The PDK used here is IHP SG13G2 with a modified .lib file: the timing, capacitance and power values were changed, while the .lef, .gds and wire RC files are unchanged. All results below are for the modified .lib, and differ from what the original PDK gives.

### config.mk
export PLATFORM = ihp-sg13g2
export DESIGN_NAME = i2c_reg_bridge
export DESIGN_NICKNAME = d
export VERILOG_FILES = /design/src/rtl/i2c_reg_bridge.sv
export SDC_FILE = /design/constraint.sdc
export NUM_CORES = 1
export LEC_CHECK = 0
export BUFFER_PORTS_ARGS = -buffer_cell sg13g2_buf_4
export CAP_MARGIN = 20
export CORE_AREA = 18 18 136 139
export CTS_BUF_LIST = sg13g2_buf_8
export DETAILED_ROUTE_END_ITERATION = 10
export DIE_AREA = 0 0 154 157
export LIB_FILES = /design/modified/sg13g2_stdcell_typ_1p20V_25C.lib
export SYNTH_ARGS = -nofsm -noshare
export SYNTH_HDL_FRONTEND = slang
export SYNTH_SLANG_ARGS = --single-unit
### constraint.sdc
create_clock -name clk_400K -period 2 [get_ports clk_400K]
set_input_delay 0.1 -clock clk_400K [delete_from_list [all_inputs] [get_ports clk_400K]]
set_output_delay 0.1 -clock clk_400K [all_outputs]
set_load 0.05 [all_outputs]
### src/rtl/i2c_reg_bridge.sv
// i2c_reg_bridge: I2C target front end that turns I2C write/read transactions
// into single-cycle register bus accesses for led_controller.
//
// Ports:
//   clk_400K   system clock
//   reset      synchronous, active-high reset
//   scl_in     raw SCL pad input (asynchronous)
//   sda_in     raw SDA pad input (asynchronous)
//   sda_oe     1 = pull SDA low, 0 = release
//   bus_addr   register address (holds between accesses)
//   bus_wdata  register write data (holds between accesses)
//   bus_rdata  register read data from led_controller
//   bus_w_en   one-cycle write strobe
//   bus_r_en   one-cycle read strobe
//   busy       high from an address-matched START until STOP or abort
module i2c_reg_bridge #(
    parameter logic [6:0]  DEV_ADDR  = 7'h62,
    parameter int unsigned ADDR_BITS = 4,
    parameter int unsigned DATA_BITS = 8,
    parameter int unsigned NUM_REGS  = 9
) (
    input  logic                 clk_400K,
    input  logic                 reset,
    input  logic                 scl_in,
    input  logic                 sda_in,
    output logic                 sda_oe,
    output logic [ADDR_BITS-1:0] bus_addr,
    output logic [DATA_BITS-1:0] bus_wdata,
    input  logic [DATA_BITS-1:0] bus_rdata,
    output logic                 bus_w_en,
    output logic                 bus_r_en,
    output logic                 busy
);

    typedef enum logic [3:0] {
        IDLE, ADDR, ADDR_ACK, CTRL, CTRL_ACK, WDATA, WDATA_ACK,
        RFETCH, RDATA, RACK, IGNORE
    } state_t;

    state_t               state;
    logic [1:0]           scl_sync, sda_sync;
    logic                 scl_prev, sda_prev;
    logic                 scl_s, sda_s;
    logic                 scl_rise, scl_fall, start_det, stop_det;
    logic [3:0]           bit_cnt;
    logic [DATA_BITS-1:0] shift, byte_in;
    logic [ADDR_BITS-1:0] pointer, rd_ptr;
    logic                 ai, rd_mode, ack_owed, fetch_step, wr_valid;
    logic [1:0]           wr_step;

    function automatic logic [ADDR_BITS-1:0] ptr_inc(input logic [ADDR_BITS-1:0] p);
        return (p == ADDR_BITS'(NUM_REGS - 1)) ? '0 : p + ADDR_BITS'(1);
    endfunction

    function automatic logic ptr_valid(input logic [ADDR_BITS-1:0] p);
        return 32'(p) < NUM_REGS;
    endfunction

    assign scl_s     = scl_sync[1];
    assign sda_s     = sda_sync[1];
    assign scl_rise  = scl_s & ~scl_prev;
    assign scl_fall  = ~scl_s & scl_prev;
    assign start_det = scl_s & scl_prev & sda_prev & ~sda_s;
    assign stop_det  = scl_s & scl_prev & ~sda_prev & sda_s;
    assign byte_in   = {shift[DATA_BITS-2:0], sda_s};
    assign rd_ptr    = ai ? ptr_inc(pointer) : pointer;

    // Synchronisers reset to the idle-bus level so reset release never looks like START.
    always_ff @(posedge clk_400K) begin
        if (reset) begin
            scl_sync <= '1;
            sda_sync <= '1;
            scl_prev <= 1'b1;
            sda_prev <= 1'b1;
        end else begin
            scl_sync <= {scl_sync[0], scl_in};
            sda_sync <= {sda_sync[0], sda_in};
            scl_prev <= scl_s;
            sda_prev <= sda_s;
        end
    end

    always_ff @(posedge clk_400K) begin
        if (reset) begin
            state      <= IDLE;
            bit_cnt    <= '0;
            shift      <= '0;
            pointer    <= '0;
            ai         <= 1'b0;
            rd_mode    <= 1'b0;
            ack_owed   <= 1'b0;
            fetch_step <= 1'b0;
            wr_valid   <= 1'b0;
            wr_step    <= '0;
            sda_oe     <= 1'b0;
            bus_addr   <= '0;
            bus_wdata  <= '0;
            bus_w_en   <= 1'b0;
            bus_r_en   <= 1'b0;
            busy       <= 1'b0;
        end else begin
            // Strobes default low so each is exactly one cycle even if a
            // START/STOP interrupts the sequence that raised it.
            bus_w_en <= 1'b0;
            bus_r_en <= 1'b0;

            // Write sequence: addr/data latched at N, strobe at N+1, pointer at N+2.
            case (wr_step)
                2'd1: begin
                    bus_w_en <= wr_valid;
                    wr_step  <= 2'd2;
                end
                2'd2: begin
                    if (ai) pointer <= ptr_inc(pointer);
                    wr_step <= 2'd0;
                end
                default: ;
            endcase

            if (start_det) begin
                state   <= ADDR;
                bit_cnt <= '0;
                sda_oe  <= 1'b0;
            end else if (stop_det) begin
                state  <= IDLE;
                sda_oe <= 1'b0;
                busy   <= 1'b0;
            end else begin
                case (state)
                    ADDR: if (scl_rise) begin
                        shift   <= byte_in;
                        bit_cnt <= bit_cnt + 4'd1;
                        if (bit_cnt == 4'd7) begin
                            if (byte_in[DATA_BITS-1:1] == DEV_ADDR) begin
                                busy    <= 1'b1;
                                rd_mode <= byte_in[0];
                                if (byte_in[0]) begin
                                    // Fetch runs inside the high phase, ahead of the ACK fall.
                                    bus_addr   <= pointer;
                                    fetch_step <= 1'b0;
                                    ack_owed   <= 1'b1;
                                    state      <= RFETCH;
                                end else begin
                                    state <= ADDR_ACK;
                                end
                            end else begin
                                busy  <= 1'b0;
                                state <= IGNORE;
                            end
                        end
                    end
                    // First fall after the byte drives ACK; the next one ends it.
                    ADDR_ACK: if (scl_fall) begin
                        if (!sda_oe) begin
                            sda_oe <= 1'b1;
                        end else if (rd_mode) begin
                            sda_oe  <= ~shift[DATA_BITS-1];
                            shift   <= {shift[DATA_BITS-2:0], 1'b0};
                            bit_cnt <= 4'd1;
                            state   <= RDATA;
                        end else begin
                            sda_oe  <= 1'b0;
                            bit_cnt <= '0;
                            state   <= CTRL;
                        end
                    end
                    CTRL: if (scl_rise) begin
                        shift   <= byte_in;
                        bit_cnt <= bit_cnt + 4'd1;
                        if (bit_cnt == 4'd7) begin
                            ai      <= byte_in[DATA_BITS-1];
                            pointer <= byte_in[ADDR_BITS-1:0];
                            state   <= CTRL_ACK;
                        end
                    end
                    CTRL_ACK, WDATA_ACK: if (scl_fall) begin
                        if (!sda_oe) begin
                            sda_oe <= 1'b1;
                        end else begin
                            sda_oe  <= 1'b0;
                            bit_cnt <= '0;
                            state   <= WDATA;
                        end
                    end
                    WDATA: if (scl_rise) begin
                        shift   <= byte_in;
                        bit_cnt <= bit_cnt + 4'd1;
                        if (bit_cnt == 4'd7) begin
                            bus_addr  <= pointer;
                            bus_wdata <= byte_in;
                            wr_valid  <= ptr_valid(pointer);
                            wr_step   <= 2'd1;
                            state     <= WDATA_ACK;
                        end
                    end
                    RFETCH: begin
                        if (!fetch_step) begin
                            bus_r_en   <= 1'b1;
                            fetch_step <= 1'b1;
                        end else begin
                            shift      <= ptr_valid(bus_addr) ? bus_rdata : '0;
                            fetch_step <= 1'b0;
                            bit_cnt    <= '0;
                            state      <= ack_owed ? ADDR_ACK : RDATA;
                        end
                    end
                    RDATA: if (scl_fall) begin
                        if (bit_cnt < 4'd8) begin
                            sda_oe  <= ~shift[DATA_BITS-1];
                            shift   <= {shift[DATA_BITS-2:0], 1'b0};
                            bit_cnt <= bit_cnt + 4'd1;
                        end else begin
                            sda_oe <= 1'b0;
                            state  <= RACK;
                        end
                    end
                    RACK: if (scl_rise) begin
                        if (!sda_s) begin
                            pointer    <= rd_ptr;
                            bus_addr   <= rd_ptr;
                            fetch_step <= 1'b0;
                            ack_owed   <= 1'b0;
                            state      <= RFETCH;
                        end else begin
                            state <= IGNORE;
                        end
                    end
                    default: ;
                endcase
            end
        end
    end

endmodule

### ihp-sg13g2_excerpts/config.mk
# Some lines of ihp-sg13g2/config.mk
# A value set with ?= is a default, which the design's own settings replace.
export DONT_USE_CELLS += \
sg13g2_lgcp_1 \
sg13g2_sighold \
sg13g2_slgcp_1 \
sg13g2_dfrbp_2
export MIN_ROUTING_LAYER    ?= Metal2
export MAX_ROUTING_LAYER    ?= Metal5
### ihp-sg13g2_excerpts/tech.lef
# Some lines of ihp-sg13g2/lef/sg13g2_tech.lef
LAYER Metal1
  TYPE ROUTING ;
  DIRECTION HORIZONTAL ;
  PITCH 0.42 ;
  WIDTH 0.16 ;
END Metal1
LAYER Metal2
  TYPE ROUTING ;
  DIRECTION VERTICAL ;
  PITCH 0.48 ;
  WIDTH 0.20 ;
END Metal2
LAYER Metal3
  TYPE ROUTING ;
  DIRECTION HORIZONTAL ;
  PITCH 0.42 ;
  WIDTH 0.20 ;
END Metal3
LAYER Metal4
  TYPE ROUTING ;
  DIRECTION VERTICAL ;
  PITCH 0.48 ;
  WIDTH 0.20 ;
END Metal4
LAYER Metal5
  TYPE ROUTING ;
  DIRECTION HORIZONTAL ;
  PITCH 0.42 ;
  WIDTH 0.20 ;
END Metal5
# Some lines of ihp-sg13g2/lef/sg13g2_stdcell.lef
SITE CoreSite
  CLASS CORE ;
  SIZE 0.48 BY 3.78 ;
END CoreSite
### ihp-sg13g2_excerpts/setRC.tcl
# Some lines of ihp-sg13g2/setRC.tcl
# kohm/um and pF/um, for estimates until the routed wires are extracted.
set_layer_rc -layer Metal2 -resistance 2.53519E-03 -capacitance 1.69121E-04
set_layer_rc -layer Metal3 -resistance 1.54329E-03 -capacitance 1.82832E-04
set_layer_rc -layer Metal4 -resistance 6.31424E-04 -capacitance 1.66454E-04
set_layer_rc -layer Metal5 -resistance 6.84051E-04 -capacitance 8.57431E-05
set_wire_rc -signal -resistance 2.07259E-03 -capacitance 1.73072E-04
set_wire_rc -clock -resistance 2.48603E-03 -capacitance 1.44812E-04
### ihp-sg13g2_excerpts/modified/cells.lib
/* modified .lib (not the original values) */
/* An excerpt, not the whole library; the values are the modified ones that the flow read. It holds,
   for a selection of cell families, the type with the most instances after synthesis of the first
   run. It also covers part of the worst setup path after synthesis of the first run. Some of that
   path's arcs have their delay table, with only the index points near the path's slews and loads.
   Where several tables fit an arc's edges, the slowest sets its delay; tables that set no delay on
   this path are left out. The other tables are samples, cut to their first index points. Everything
   else is left out. */
/* /design/modified/sg13g2_stdcell_typ_1p20V_25C.lib (modified) */
library (sg13g2_stdcell_typ_1p20V_25C) {
  delay_model : table_lookup;
  capacitive_load_unit (1,pf);
  leakage_power_unit : "1pW";
  time_unit : "1ns";
  voltage_unit : "1V";
  input_threshold_pct_fall : 50;
  input_threshold_pct_rise : 50;
  nom_voltage : 1.2;
  output_threshold_pct_fall : 50;
  output_threshold_pct_rise : 50;
  slew_lower_threshold_pct_fall : 20;
  slew_lower_threshold_pct_rise : 20;
  slew_upper_threshold_pct_fall : 80;
  slew_upper_threshold_pct_rise : 80;
  power_lut_template (POWER_7x7ds1) {
    variable_1 : input_transition_time;
    variable_2 : total_output_net_capacitance;
  }
  lu_table_template (TIMING_DELAY_7x7ds1) {
    variable_1 : input_net_transition;
    variable_2 : total_output_net_capacitance;
  }
  power_lut_template (passive_POWER_7x1ds1) {
    variable_1 : input_transition_time;
  }
  cell (sg13g2_a21oi_1) {
    area : 9.072;
    cell_leakage_power : 52.6594;
    pin (Y) {
      direction : "output";
      function : "!((A1*A2)+B1)";
      timing () {
        related_pin : "A1";
        timing_sense : negative_unate;
        timing_type : combinational;
        cell_rise (TIMING_DELAY_7x7ds1) {
          index_1 ("0.0186, 0.0966");
          index_2 ("0.001, 0.0234");
          values ( \
            "0.0694271, 0.26448", \
            "0.107519, 0.31252" \
          );
        }
      }
    }
    pin (A1) {
      direction : "input";
      capacitance : 0.00310434;
      rise_capacitance : 0.0030755;
      fall_capacitance : 0.00313318;
    }
    pin (A2) {
      direction : "input";
      capacitance : 0.00314097;
      rise_capacitance : 0.00318869;
      fall_capacitance : 0.00309325;
    }
    pin (B1) {
      direction : "input";
      capacitance : 0.00296464;
      rise_capacitance : 0.00303726;
      fall_capacitance : 0.00289202;
    }
  }
  cell (sg13g2_and2_1) {
    area : 9.072;
    cell_leakage_power : 67.4289;
    pin (X) {
      direction : "output";
      function : "(A*B)";
      timing () {
        related_pin : "B";
        timing_sense : positive_unate;
        timing_type : combinational;
        cell_rise (TIMING_DELAY_7x7ds1) {
          index_1 ("0.0186, 0.0966");
          index_2 ("0.001, 0.0234");
          values ( \
            "0.134642, 0.265443", \
            "0.193386, 0.325687" \
          );
        }
      }
    }
    pin (A) {
      direction : "input";
      capacitance : 0.0029748;
      rise_capacitance : 0.00297691;
      fall_capacitance : 0.00297267;
    }
    pin (B) {
      direction : "input";
      capacitance : 0.00296726;
      rise_capacitance : 0.00302971;
      fall_capacitance : 0.00290481;
    }
  }
  cell (sg13g2_buf_1) {
    area : 7.2576;
    cell_leakage_power : 49.6426;
    pin (X) {
      direction : "output";
      function : "A";
    }
    pin (A) {
      direction : "input";
      capacitance : 0.00210495;
      rise_capacitance : 0.00213224;
      fall_capacitance : 0.00207767;
    }
  }
  cell (sg13g2_buf_4) {
    area : 14.5152;
    pin (X) {
      direction : "output";
      function : "A";
      timing () {
        related_pin : "A";
        timing_sense : positive_unate;
        timing_type : combinational;
        cell_fall (TIMING_DELAY_7x7ds1) {
          index_1 ("0.174, 0.3294");
          index_2 ("0.001, 0.0936");
          values ( \
            "0.148185, 0.228267", \
            "0.189976, 0.275823" \
          );
        }
      }
    }
    pin (A) {
      direction : "input";
      capacitance : 0.003443;
      rise_capacitance : 0.00358906;
      fall_capacitance : 0.00329695;
    }
  }
  cell (sg13g2_dfrbpq_1) {
    area : 48.9888;
    cell_leakage_power : 219.522;
    pin (Q) {
      direction : "output";
      function : "IQ";
      timing () {
        related_pin : "CLK";
        timing_sense : non_unate;
        timing_type : rising_edge;
        cell_rise (TIMING_DELAY_7x7ds1) {
          index_1 ("0.0186, 0.0966");
          index_2 ("0.001, 0.0234");
          values ( \
            "0.207895, 0.294669", \
            "0.257864, 0.345404" \
          );
        }
      }
    }
    pin (CLK) {
      direction : "input";
      capacitance : 0.00329592;
      rise_capacitance : 0.00353353;
      fall_capacitance : 0.00301871;
      internal_power () {
        rise_power (passive_POWER_7x1ds1) {
          index_1 ("0.0186, 0.0966, 0.174");
          values ( \
            "0.0114887, 0.0110869, 0.0111144" \
          );
        }
      }
    }
    pin (D) {
      direction : "input";
      capacitance : 0.00168935;
      rise_capacitance : 0.00167734;
      fall_capacitance : 0.00170137;
    }
    pin (RESET_B) {
      direction : "input";
      capacitance : 0.00605313;
      rise_capacitance : 0.00606494;
      fall_capacitance : 0.00604327;
    }
    ff (IQ,IQN) {
      clear : "RESET_B'";
      clocked_on : "CLK";
      next_state : "D";
    }
  }
  cell (sg13g2_inv_1) {
    area : 5.4432;
    cell_leakage_power : 27.7214;
    pin (Y) {
      direction : "output";
      function : "!(A)";
      timing () {
        related_pin : "A";
        timing_sense : negative_unate;
        timing_type : combinational;
        cell_rise (TIMING_DELAY_7x7ds1) {
          index_1 ("0.0186, 0.0966");
          index_2 ("0.001, 0.0234, 0.039");
          values ( \
            "0.0255002, 0.105272, 0.15889", \
            "0.0493934, 0.15795, 0.213704" \
          );
        }
      }
    }
    pin (A) {
      direction : "input";
      capacitance : 0.00289612;
      rise_capacitance : 0.00294839;
      fall_capacitance : 0.00284387;
    }
  }
  cell (sg13g2_mux2_1) {
    area : 18.144;
    cell_leakage_power : 142.877;
    pin (X) {
      direction : "output";
      function : "(!S*A0)+(S*A1)";
      timing () {
        related_pin : "S";
        timing_sense : negative_unate;
        timing_type : combinational;
        when : "(A0 * !A1)";
        cell_rise (TIMING_DELAY_7x7ds1) {
          index_1 ("0.0186, 0.0966");
          index_2 ("0.001, 0.0234");
          values ( \
            "0.162942, 0.260574", \
            "0.209897, 0.307675" \
          );
        }
      }
    }
    pin (A0) {
      direction : "input";
      capacitance : 0.00294738;
      rise_capacitance : 0.00299239;
      fall_capacitance : 0.00290236;
    }
    pin (A1) {
      direction : "input";
      capacitance : 0.00305769;
      rise_capacitance : 0.00310251;
      fall_capacitance : 0.00301286;
    }
    pin (S) {
      direction : "input";
      capacitance : 0.00535333;
      rise_capacitance : 0.00540239;
      fall_capacitance : 0.00530427;
    }
  }
  cell (sg13g2_nand2_1) {
    area : 7.2576;
    cell_leakage_power : 43.0602;
    pin (Y) {
      direction : "output";
      function : "!(A*B)";
    }
    pin (A) {
      direction : "input";
      capacitance : 0.00308795;
      rise_capacitance : 0.00313257;
      fall_capacitance : 0.00304332;
    }
    pin (B) {
      direction : "input";
      capacitance : 0.00318659;
      rise_capacitance : 0.00331275;
      fall_capacitance : 0.00306041;
    }
  }
  cell (sg13g2_nand3_1) {
    area : 9.072;
    pin (Y) {
      direction : "output";
      function : "!(A*B*C)";
      timing () {
        related_pin : "B";
        timing_sense : negative_unate;
        timing_type : combinational;
        cell_fall (TIMING_DELAY_7x7ds1) {
          index_1 ("0.0966, 0.174, 0.3294");
          index_2 ("0.001, 0.0234, 0.039");
          values ( \
            "0.120537, 0.339059, 0.481133", \
            "0.146584, 0.387009, 0.531564", \
            "0.181704, 0.468961, 0.62474" \
          );
        }
      }
    }
    pin (A) {
      direction : "input";
      capacitance : 0.00308135;
      rise_capacitance : 0.00311984;
      fall_capacitance : 0.00304287;
    }
    pin (B) {
      direction : "input";
      capacitance : 0.00322015;
      rise_capacitance : 0.00333295;
      fall_capacitance : 0.00310735;
    }
    pin (C) {
      direction : "input";
      capacitance : 0.00318771;
      rise_capacitance : 0.00331727;
      fall_capacitance : 0.00305816;
    }
  }
  cell (sg13g2_nor2_1) {
    area : 7.2576;
    cell_leakage_power : 49.7541;
    pin (Y) {
      direction : "output";
      function : "!(A+B)";
      internal_power () {
        related_pin : "B";
        rise_power (POWER_7x7ds1) {
          index_1 ("0.0186, 0.0966, 0.174");
          index_2 ("0.001, 0.0234, 0.039");
          values ( \
            "0.00133116, 0.00158014, 0.00158163", \
            "0.00128145, 0.00142919, 0.00145036", \
            "0.00137328, 0.00141601, 0.00142736" \
          );
        }
      }
    }
    pin (A) {
      direction : "input";
      capacitance : 0.00319271;
      rise_capacitance : 0.00316279;
      fall_capacitance : 0.00322264;
    }
    pin (B) {
      direction : "input";
      capacitance : 0.00306501;
      rise_capacitance : 0.00314241;
      fall_capacitance : 0.00298761;
    }
  }
  cell (sg13g2_nor4_2) {
    area : 21.7728;
    pin (Y) {
      direction : "output";
      function : "!(A+B+C+D)";
      timing () {
        related_pin : "C";
        timing_sense : negative_unate;
        timing_type : combinational;
        cell_rise (TIMING_DELAY_7x7ds1) {
          index_1 ("0.174, 0.3294");
          index_2 ("0.001, 0.0468");
          values ( \
            "0.242498, 0.771296", \
            "0.284728, 0.862342" \
          );
        }
      }
    }
    pin (A) {
      direction : "input";
      capacitance : 0.00604682;
      rise_capacitance : 0.00597697;
      fall_capacitance : 0.00611667;
    }
    pin (B) {
      direction : "input";
      capacitance : 0.00600302;
      rise_capacitance : 0.0059848;
      fall_capacitance : 0.00602122;
    }
    pin (C) {
      direction : "input";
      capacitance : 0.00595566;
      rise_capacitance : 0.00598516;
      fall_capacitance : 0.00592617;
    }
    pin (D) {
      direction : "input";
      capacitance : 0.00581067;
      rise_capacitance : 0.00600461;
      fall_capacitance : 0.00561672;
    }
  }
  cell (sg13g2_o21ai_1) {
    area : 9.072;
    cell_leakage_power : 67.1192;
    pin (Y) {
      direction : "output";
      function : "!((A1+A2)*B1)";
      timing () {
        related_pin : "A1";
        timing_sense : negative_unate;
        timing_type : combinational;
        cell_rise (TIMING_DELAY_7x7ds1) {
          index_1 ("0.0186, 0.0966, 0.174");
          index_2 ("0.001, 0.0234");
          values ( \
            "0.0888992, 0.297424", \
            "0.126813, 0.340523", \
            "0.151466, 0.377407" \
          );
        }
      }
      internal_power () {
        related_pin : "B1";
        rise_power (POWER_7x7ds1) {
          index_1 ("0.0186, 0.0966");
          index_2 ("0.001, 0.0234, 0.039");
          values ( \
            "0.00141543, 0.00184466, 0.00183829", \
            "0.00128725, 0.0016474, 0.00167997" \
          );
        }
      }
    }
    pin (A1) {
      direction : "input";
      capacitance : 0.00343898;
      rise_capacitance : 0.00353346;
      fall_capacitance : 0.0033445;
    }
    pin (A2) {
      direction : "input";
      capacitance : 0.00340741;
      rise_capacitance : 0.00359809;
      fall_capacitance : 0.00321673;
    }
    pin (B1) {
      direction : "input";
      capacitance : 0.00327382;
      rise_capacitance : 0.00336561;
      fall_capacitance : 0.00318203;
    }
  }
  cell (sg13g2_or2_1) {
    area : 9.072;
    cell_leakage_power : 57.4475;
    pin (X) {
      direction : "output";
      function : "(A+B)";
      timing () {
        related_pin : "A";
        timing_sense : positive_unate;
        timing_type : combinational;
        cell_rise (TIMING_DELAY_7x7ds1) {
          index_1 ("0.0186, 0.0966, 0.174");
          index_2 ("0.001, 0.0234");
          values ( \
            "0.105406, 0.228778", \
            "0.174902, 0.299252", \
            "0.219719, 0.345696" \
          );
        }
      }
    }
    pin (A) {
      direction : "input";
      capacitance : 0.00269094;
      rise_capacitance : 0.00268064;
      fall_capacitance : 0.00270123;
    }
    pin (B) {
      direction : "input";
      capacitance : 0.00250386;
      rise_capacitance : 0.00256037;
      fall_capacitance : 0.00244734;
    }
  }
  cell (sg13g2_tiehi) {
    area : 7.2576;
    cell_leakage_power : 23.2264;
    pin (L_HI) {
      direction : "output";
      function : "1";
    }
  }
  cell (sg13g2_xnor2_1) {
    area : 14.5152;
    cell_leakage_power : 95.4358;
    pin (Y) {
      direction : "output";
      function : "!(A^B)";
      timing () {
        related_pin : "A";
        timing_sense : non_unate;
        timing_type : combinational;
        cell_rise (TIMING_DELAY_7x7ds1) {
          index_1 ("0.0186, 0.0966, 0.174");
          index_2 ("0.001, 0.0234, 0.039");
          values ( \
            "0.0723468, 0.247932, 0.367542", \
            "0.108977, 0.290715, 0.410809", \
            "0.131733, 0.327668, 0.448799" \
          );
        }
      }
    }
    pin (A) {
      direction : "input";
      capacitance : 0.00612775;
      rise_capacitance : 0.00616393;
      fall_capacitance : 0.00609157;
    }
    pin (B) {
      direction : "input";
      capacitance : 0.00554626;
      rise_capacitance : 0.00556947;
      fall_capacitance : 0.00552304;
    }
  }
}
The following results are with the modified .lib, not the original.
Cells and area after synthesis of the first run, for the excerpt's cell types --
Instances and area:
- dfrbpq_1 | count 49, area 2400.5 um^2
- nor2_1 | count 41, area 297.6 um^2
- o21ai_1 | count 30, area 272.2 um^2
- a21oi_1 | count 27, area 244.9 um^2
- nand2_1 | count 27, area 196.0 um^2
- and2_1 | count 24, area 217.7 um^2
- buf_1 | count 17, area 123.4 um^2
- inv_1 | count 14, area 76.2 um^2
- mux2_1 | count 12, area 217.7 um^2
- nand3_1 | count 12, area 108.9 um^2
- or2_1 | count 11, area 99.8 um^2
- xnor2_1 | count 4, area 58.1 um^2
- nor4_2 | count 2, area 43.5 um^2
- buf_4 | count 1, area 14.5 um^2
- tiehi | count 1, area 7.3 um^2
- types not in the excerpt (15) | count 97, area 1037.2 um^2
- total | count 369, area 5415.4 um^2

Cell delays on the worst setup path before layout of the first run --
OpenSTA, ideal clock, no wires.
Launch: kind register to register, launch clock arrival 0.0000 ns
Arcs:
- dfrbpq_1 | arc CLK->Q, edges rise->rise, input slew 0.0000 ns, fanout 5, load capacitance 0.0160 pF, arc delay 0.2539 ns, arrival at the output 0.2539 ns
- nand3_1 | arc B->Y, edges rise->fall, input slew 0.0992 ns, fanout 5, load capacitance 0.0178 pF, arc delay 0.2854 ns, arrival at the output 0.5393 ns
- nor4_2 | arc C->Y, edges fall->rise, input slew 0.2614 ns, fanout 5, load capacitance 0.0157 pF, arc delay 0.4445 ns, arrival at the output 0.9838 ns
- nand3_1 | arc C->Y, edges rise->fall, input slew 0.3938 ns, fanout 4, load capacitance 0.0192 pF, arc delay 0.4210 ns, arrival at the output 1.4048 ns
- buf_4 | arc A->X, edges fall->fall, input slew 0.3203 ns, fanout 10, load capacitance 0.0390 pF, arc delay 0.2226 ns, arrival at the output 1.6274 ns
- mux2_1 | arc S->X, edges fall->rise, input slew 0.0655 ns, fanout 1, load capacitance 0.0030 pF, arc delay 0.2000 ns, arrival at the output 1.8275 ns
- and2_1 | arc B->X, edges rise->rise, input slew 0.0633 ns, fanout 1, load capacitance 0.0017 pF, arc delay 0.1723 ns, arrival at the output 1.9998 ns
End of the path: data arrival time 1.9998 ns, required time 1.8330 ns, slack -0.1667 ns

The following results are with the modified .lib, not the original.
==> results.yml, run 1 <==
clock_network:
  numCtsBuffers: 9
  cts_tree: "built"
  cts_root_buf: "buf_8"
  clock_latency_ps: 220
  clock_sinks: 49
  clock_path_buffers: 2
  cts.clk_slew.worst_paths_ps: 50
  htree_levels: 3
  cts.hold.buffers_added: 0
drt:
  drt_iter0_drc: 218
  wire_per_inst_microns: 21.8
  viasPerCell: 5.63
  routed_wl_mm: 12.4
  drc: 0
  dr.pass1.iters: 4
  antenna_left: 0
  dr_total_vias: 3187
placed_design:
  port-buffer-count: 27
  gp_congestion: 0.538
  dp_hpwl_mm: 9.47
critical_path:
  setup.worst_path.class: "reg -> reg"
  cp-end-kind: "flip-flop"
  crit_fanout: 8
  start_kind: "flip-flop"
  arrival_ps: 2110
  required_ps: 2030
yosys:
  synth_top_area_cell: "dfrbpq_1"
  synth_common_cells: "49 x dfrbpq_1, 41 x nor2_1, 30 x o21ai_1"
  yosysMostFrequentCell: "dfrbpq_1"
  ys_ff_latch: 49
  yosys-top-cells-area: "dfrbpq_1 44%, nor2_1 5.5%, o21ai_1 5.0%, a21oi_1 4.5%, and2_1 4.0%"
  yosys_warnings: 1
  synth_top_area_share_pct: 44.3
  ys_seq_area_share_pct: 44.3
  ys.flop_type: "dfrbpq_1"
  syn_inst: 369
  synth_area_per_cell_sq_um: 14.7
  synth.distinct_cells: 30
  netlist_area_sq_mm: 0.00542
layout:
  area_growth_pct: 40.5
  antenna_cells: 0
  fin_nets: 573
  layout-drive-gt1-share_pct: 21.7
  fillers: 796
  utilization_pct: 55.2
grt:
  overflow: 0
  grt_pass1_wl_mm: 19.5
  grt_antenna_before_repair: 0
  grt_pass1_vias: 3204
  grtUsageTotal_pct: 7.11
  grt_max_degree: 9
timing:
  rsz0062_at_grt: "yes"
  drv_slew: 0
  fmax_mhz: 481
  finalCritPeriodShare_pct: 104
  final.setup.worst_slack_ps: -80.8
  max_slew_margin_pct: 79.0
  worst_pin_slew_ps: 528
  fin_skew_ps: 8.93
  timing.hold.ws_ps: 133
  setup-violations-final: 8
  final-hold-violation-count: 0
  drv_fanout: 0
  period_needed_ps: 2080
die:
  die_h_microns: 157
  start_util_pct: 39.3
  die_area_sq_mm: 0.0242
  core-area_sq_mm: 0.0138
  pin_count: 28
  placementRows: 31
  taps: 0
  die_w_microns: 154
power:
  power_uw: 2880
  max-vdd-ir-drop_uv: 8160
  power.density_mw_per_mm2: 378
  power.leakage_uw: 0.177
status:
  status: "finished, violations left"
  violations: "negative setup slack"
min_path:
  min_path_type: "in -> reg"
job:
  drv_cap: 0
path summary, 6_finish.rpt:
check	from	to	slack, ps	cells past startpoint
worst max-delay path	state[2]	shift[6]	-80	9
worst min-delay path	reset	shift[3]	130	2
worst max register to register	state[2]	shift[6]	-80	9
worst min register to register	wr_valid	bus_w_en	410	2
critical path, stage by stage (launching register included):
cell and delay [ps]:
dfrbpq_2 270, buf_8 110, buf_8 90, nand3b_1 200, o21ai_1 180, a22oi_1 180, nor3_2 300, buf_4 230
and2_1 220, nor3_2 100
per-layer routing:
| layer | share of wire [%] | vias up | global-route usage (%) | wire, microns |
|---|---|---|---|---|
| Metal4 | 9.0 | 0 | 0.777 | 1110 |
| Metal3 | 42 | 145 | 10.9 | 5220 |
| Metal2 | 49 | 1381 | 17.8 | 6020 |
| Metal5 | 0 | - | 0 | 0 |
| Metal1 | - | 1661 | - | - |
layout by cell type (no fill, tap or decap), types with 2 or more instances in the layout:
cell / synthesis / layout
and4_1: 2 / 2
buf_1: 17 / 92
or3_1: 5 / 5
nand2_1: 27 / 22
mux2_1: 12 / 12
buf_8: 0 / 19
nor4_2: 2 / 2
buf_4: 1 / 34
nand2b_1: 13 / 12
nor3_2: 1 / 11
or4_1: 3 / 3
dfrbpq_2: 0 / 12
nand3b_1: 6 / 6
nand2_2: 0 / 5
and2_1: 24 / 23
dfrbpq_1: 49 / 37
a21oi_2: 0 / 5
nor2_2: 0 / 10
a22oi_1: 16 / 16
inv_1: 14 / 19
a21o_1: 2 / 2
buf_2: 3 / 18
or2_1: 11 / 11
nor2_1: 41 / 31
o21ai_1: 30 / 30
and3_1: 3 / 3
nand3_1: 12 / 12
nor2b_2: 0 / 3
nor3_1: 24 / 14
xnor2_1: 4 / 4
a221oi_1: 4 / 4
tiehi: 1 / 49
nor2b_1: 9 / 6
a21oi_1: 27 / 22
nand4_1: 5 / 5
registers in the layout (all words and copies together) (netlist names):
name,cells
scl_sync,2
bus_wdata,8
ai,1
busy,1
fetch_step,1
sda_oe,1
bus_w_en,1
shift,8
sda_sync,2
scl_prev,1
wr_valid,1
bit_cnt,4
sda_prev,1
ack_owed,1
state,4
bus_addr,4
pointer,4
wr_step,2
bus_r_en,1
rd_mode,1
kinds of logic after synthesis:
| kind of cell | share of synthesized area (%) |
|---|---|
| simple gates | 31.4 |
| mux | 4.02 |
| compound gates | 14.3 |
| buf+inv | 4.46 |
| xor+xnor | 1.34 |
| flops | 44.3 |
| other cells | 0.134 |
power by group:
part | internal (uW) | switching (uW)
clock | 282 | 292
sequential | 1480 | 34.1
combinational | 327 | 463
cell type report:
class                           count  area [sq um]  area share (%)
Multi-Input combinational cell    284          2940            38.6
Sequential cell                    49          2420            31.8
Timing Repair Buffer              154          1560            20.5
Tie cell                           49           356            4.67
Clock buffer                        9           212            2.79
Inverter                           14          83.5            1.10
Clock inverter                      7          38.1           0.501
stage by stage:
step	cells	setup TNS [ps]	worst slack [ps]	cell area, sq um
floorplan	417	-653	-121	5780
global placement	523	-1700	-133	6830
detailed placement	523	-2050	-179	6830
CTS	547	-26.4	-16.0	7210
global route	566	-2900	-177	7610
finish	566	-303	-80.8	7610
what timing repair did:
action,in CTS,in global routing
gates cloned,0,0
gates resized for setup,20,53
setup endpoints to repair,32,37
setup buffers,8,20
pin swaps,13,50
(Power assumes the default switching activity.)
==> inputs of run 2 (changes only) <==
- BUFFER_PORTS_ARGS: -buffer_cell sg13g2_buf_4 -> -buffer_cell sg13g2_buf_2
The following results are with the modified .lib, not the original.
==> results.yml, run 2 (synthesized netlist as in run 1, its figures left out) <==
timing:
  final-hold-violation-count: 0
  setup-violations-final: 19
  fmax_mhz: 472
  fin_skew_ps: 8.13
  finalCritPeriodShare_pct: 106
  period_needed_ps: 2120
  drv_fanout: 0
  final.setup.worst_slack_ps: -117
  max_slew_margin_pct: 80.3
  drv_slew: 0
  rsz0062_at_grt: "yes"
  fin_setup_tns_ps: -946
  worst_pin_slew_ps: 493
grt:
  grt_antenna_before_repair: 0
  grt_pass1_wl_mm: 19.2
  grt_pass1_vias: 3209
  grt_max_degree: 9
  overflow: 0
  grtUsageTotal_pct: 6.98
critical_path:
  start_kind: "flip-flop"
  crit_buf_inv: 2
  setup.worst_path.class: "reg -> reg"
  slowest_stage: "and4_1"
  slowest_delay_ps: 440
  reg2regPathDepth: 8
  critPathTopFamily: "simple AND/OR/NAND/NOR gates"
  crit_path_cell_trace: "buf_8 > or2_1 > buf_2 > a22oi_1 > o21ai_1 > a221oi_1 > and4_1 > nor3_2"
  crit_fanout: 5
  arrival_ps: 2130
  cp-end-kind: "flip-flop"
  required_ps: 2010
  path_depth: 8
power:
  max-vdd-ir-drop_uv: 6750
  p_int_uw: 2100
  p_clk_share_pct: 19.5
  swShare_pct: 27.5
  power.density_mw_per_mm2: 387
  power.leakage_uw: 0.182
  switchingPower_uw: 795
  power_frac_comb_pct: 27.8
  seq_power_share_pct: 52.7
job:
  drv_cap: 0
drt:
  dr_total_vias: 3310
  routed_wl_mm: 12.5
  viasPerCell: 5.84
  dr.pass1.iters: 4
  antenna_left: 0
  wire_per_inst_microns: 22.0
  drt_iter0_drc: 224
  drc: 0
placed_design:
  gp_congestion: 0.505
  dp_hpwl_mm: 9.32
  dp.cells: 529
  port-buffer-count: 27
layout:
  fin_nets: 574
  layout-drive-gt1-share_pct: 20.3
  mostFrequentLayoutCell: "buf_1"
  utilization_pct: 54.2
  reg.largest.list: "bus_wdata (8), shift (8)"
  area_growth_pct: 37.8
  mostFrequentLayoutCells: "93 x buf_1, 49 x tiehi, 47 x buf_2"
  final_cells: 567
  antenna_cells: 0
  fillers: 789
clock_network:
  htree_levels: 3
  cts.clk_slew.worst_paths_ps: 50
  numCtsBuffers: 9
  cts_tree: "built"
  cts_root_buf: "buf_8"
  clock_sinks: 49
  clock_path_buffers: 2
  cts.hold.buffers_added: 0
  clock_latency_ps: 220
die:
  start_util_pct: 39.3
  die_w_microns: 154
  placementRows: 31
  die_h_microns: 157
  core-area_sq_mm: 0.0138
  taps: 0
  pin_count: 28
  die_area_sq_mm: 0.0242
min_path:
  min_path_cells: 2
  min_path_type: "in -> reg"
status:
  status: "finished, violations left"
  violations: "negative setup slack"
run 2: stage by stage:
| stage | hold slack [ps] | area, sq um | setup slack [ps] | power (uW) |
|---|---|---|---|---|
| finish | 138 | 7460 | -117 | 2890 |
| global route | 134 | 7460 | -209 | 3030 |
| CTS | 123 | 7090 | -27.5 | 2790 |
| detailed placement | 358 | 6700 | -118 | 2180 |
| global placement | 352 | 6700 | -124 | 2180 |
| floorplan | 271 | 5780 | -121 | 1920 |
run 2: per-layer routing:
metal   routed length (microns)  GRT usage (%)
Metal5                       29              0
Metal4                      849          0.214
Metal3                     5380           11.0
Metal2                     6210           17.6
run 2: repair_timing:
item	CTS	global route
setup endpoints to repair	34	38
pin swaps	19	27
setup buffers	8	14
gates resized for setup	23	40
run 2: area by class of cell:
cell class | count | area [sq um] | share of cell area, %
clock inverters | 7 | 38.1 | 0.510
multi-input cells | 284 | 2930 | 39.2
repair buffers | 155 | 1440 | 19.3
flip-flops and latches | 49 | 2420 | 32.4
inverters | 14 | 76.2 | 1.02
clock buffers | 9 | 212 | 2.84
tie cells | 49 | 356 | 4.76
run 2: power groups by stage:
stage / Combinational [uW] / Clock [uW] / Sequential, uW
final: 805 / 564 / 1520
after global routing: 875 / 624 / 1530
after CTS: 686 / 583 / 1520
after detailed placement: 653 / 0 / 1530
after global placement: 652 / 0 / 1530
after floorplan: 388 / 0 / 1530
run 2: path summary, 6_finish.rpt:
| path | start | to | slack [ps] |
|---|---|---|---|
| worst min-delay path | scl_in | scl_sync[0] | 140 |
| worst max register to register | state[1] | state[3] | -120 |
| worst min register to register | wr_step[1] | bus_w_en | 420 |
| worst max-delay path | state[1] | state[3] | -120 |
==> inputs of run 3 (changes only) <==
- CORE_AREA: 18 18 136 139 -> 18 18 150 127
- DIE_AREA: 0 0 154 157 -> 0 0 168 145
- SLEW_MARGIN: not set -> 20
The following results are with the modified .lib, not the original.
==> results.yml, run 3 (synthesized netlist as in run 1, its figures left out) <==
drt:
  dr.pass1.iters: 4
  antenna_left: 0
  wire_per_inst_microns: 22.3
  drc: 0
  drt_iter0_drc: 322
  dr_total_vias: 3239
  viasPerCell: 5.64
  routed_wl_mm: 12.8
status:
  status: "finished, violations left"
  violations: "negative setup slack"
layout:
  layout-drive-gt1-share_pct: 23.5
  antenna_cells: 0
  reg.largest.list: "bus_wdata (8), shift (8)"
  final_cells: 574
  mostFrequentLayoutCell: "buf_1"
  fin_nets: 581
  area_growth_pct: 40.7
  post-route-cell-area_sq_mm: 0.00762
  mostFrequentLayoutCells: "94 x buf_1, 51 x buf_2, 49 x tiehi"
  utilization_pct: 54.8
die:
  die_area_sq_mm: 0.0244
  die_w_microns: 168
  die_h_microns: 145
  placementRows: 28
  start_util_pct: 38.9
  core-area_sq_mm: 0.0139
  pin_count: 28
  taps: 0
critical_path:
  crit_path_cell_trace: "buf_1 > nor2_2 > buf_2 > nand3_1 > buf_2 > nand2_2 > a221oi_1 > and4_1 > nor3_2"
  path_common_cell: "buf_2"
  required_ps: 1990
  cp-end-kind: "flip-flop"
  crit_fanout: 5
  start_kind: "flip-flop"
  slowest_delay_ps: 450
  slowest_stage: "and4_1"
  crit_buf_inv: 3
  setup.worst_path.class: "reg -> reg"
  critPathTopFamily: "simple AND/OR/NAND/NOR gates"
  arrival_ps: 2140
clock_network:
  clock_latency_ps: 220
  clock_sinks: 49
  numCtsBuffers: 9
  cts_root_buf: "buf_8"
  cts_tree: "built"
  htree_levels: 3
  cts.hold.buffers_added: 0
  cts.clk_slew.worst_paths_ps: 40
  clock_path_buffers: 2
grt:
  grt_max_degree: 9
  grt_pass1_vias: 3143
  overflow: 0
  grt_antenna_before_repair: 0
  grtUsageTotal_pct: 6.54
  grt_pass1_wl_mm: 18.4
timing:
  final-hold-violation-count: 0
  drv_slew: 0
  final.setup.worst_slack_ps: -150
  rsz0062_at_grt: "yes"
  period_needed_ps: 2150
  drv_fanout: 0
  fmax_mhz: 465
  worst_pin_slew_ps: 538
  fin_skew_ps: 5.95
  setup-violations-final: 21
  max_slew_margin_pct: 78.5
  finalCritPeriodShare_pct: 108
power:
  power.density_mw_per_mm2: 382
  switchingPower_uw: 812
  p_int_uw: 2100
  power.leakage_uw: 0.181
  max-vdd-ir-drop_uv: 5570
  p_clk_share_pct: 19.6
  seq_power_share_pct: 52.3
  swShare_pct: 27.9
  power_uw: 2910
  power_frac_comb_pct: 28.2
placed_design:
  port-buffer-count: 27
  post-place-ws_ps: -98.3
  gp_congestion: 0.530
  dp_hpwl_mm: 9.20
  placed_area_sq_mm: 0.00658
  dp.cells: 515
min_path:
  min_path_type: "in -> reg"
job:
  drv_cap: 0
[run 3: final cells by class]
cell class | count | area [sq um]
clock inverter | 7 | 38.1
timing repair buffer | 162 | 1530
tie | 49 | 356
multi-input combinational | 284 | 2990
clock buffer | 9 | 212
inverter | 14 | 78.0
fill | 808 | 6300
sequential | 49 | 2420
[run 3: what timing repair did]
item,in CTS,in global routing
gates resized for setup,18,70
setup endpoints to repair,30,38
setup buffers,11,33
pin swaps,12,52
[run 3: worst paths after layout]
path | startpoint | end | slack [ps] | cells past startpoint
setup reg to reg | state[2] | state[3] | -150 | 9
hold reg to reg | wr_valid | bus_w_en | 410 | 2
setup / recovery | state[2] | state[3] | -150 | 9
hold / removal | sda_in | sda_sync[0] | 130 | 2
[run 3: power by group through the flow]
stage / logic (uW) / clock network [uW] / registers (uW)
after floorplan: 388 / 0 / 1530
after global placement: 623 / 0 / 1530
after detailed placement: 626 / 0 / 1530
after CTS: 648 / 583 / 1520
after global routing: 894 / 621 / 1530
final: 821 / 570 / 1520
[run 3: routing by layer]
layer   global-route usage (%)  wire (microns)  vias to the layer above
Metal5                       0              67                        -
Metal3                    11.9            6030                      113
Metal4                  0.0932             627                        6
Metal1                       -               -                     1679
Metal2                    14.4            6070                     1441
[run 3: stage by stage]
| stage | TNS [ps] | hold WS (ps) |
|---|---|---|
| global placement | -1020 | 352 |
| finish | -992 | 133 |
| detailed placement | -902 | 355 |
| floorplan | -653 | 271 |
| CTS | 0 | 119 |
| global route | -3780 | 114 |
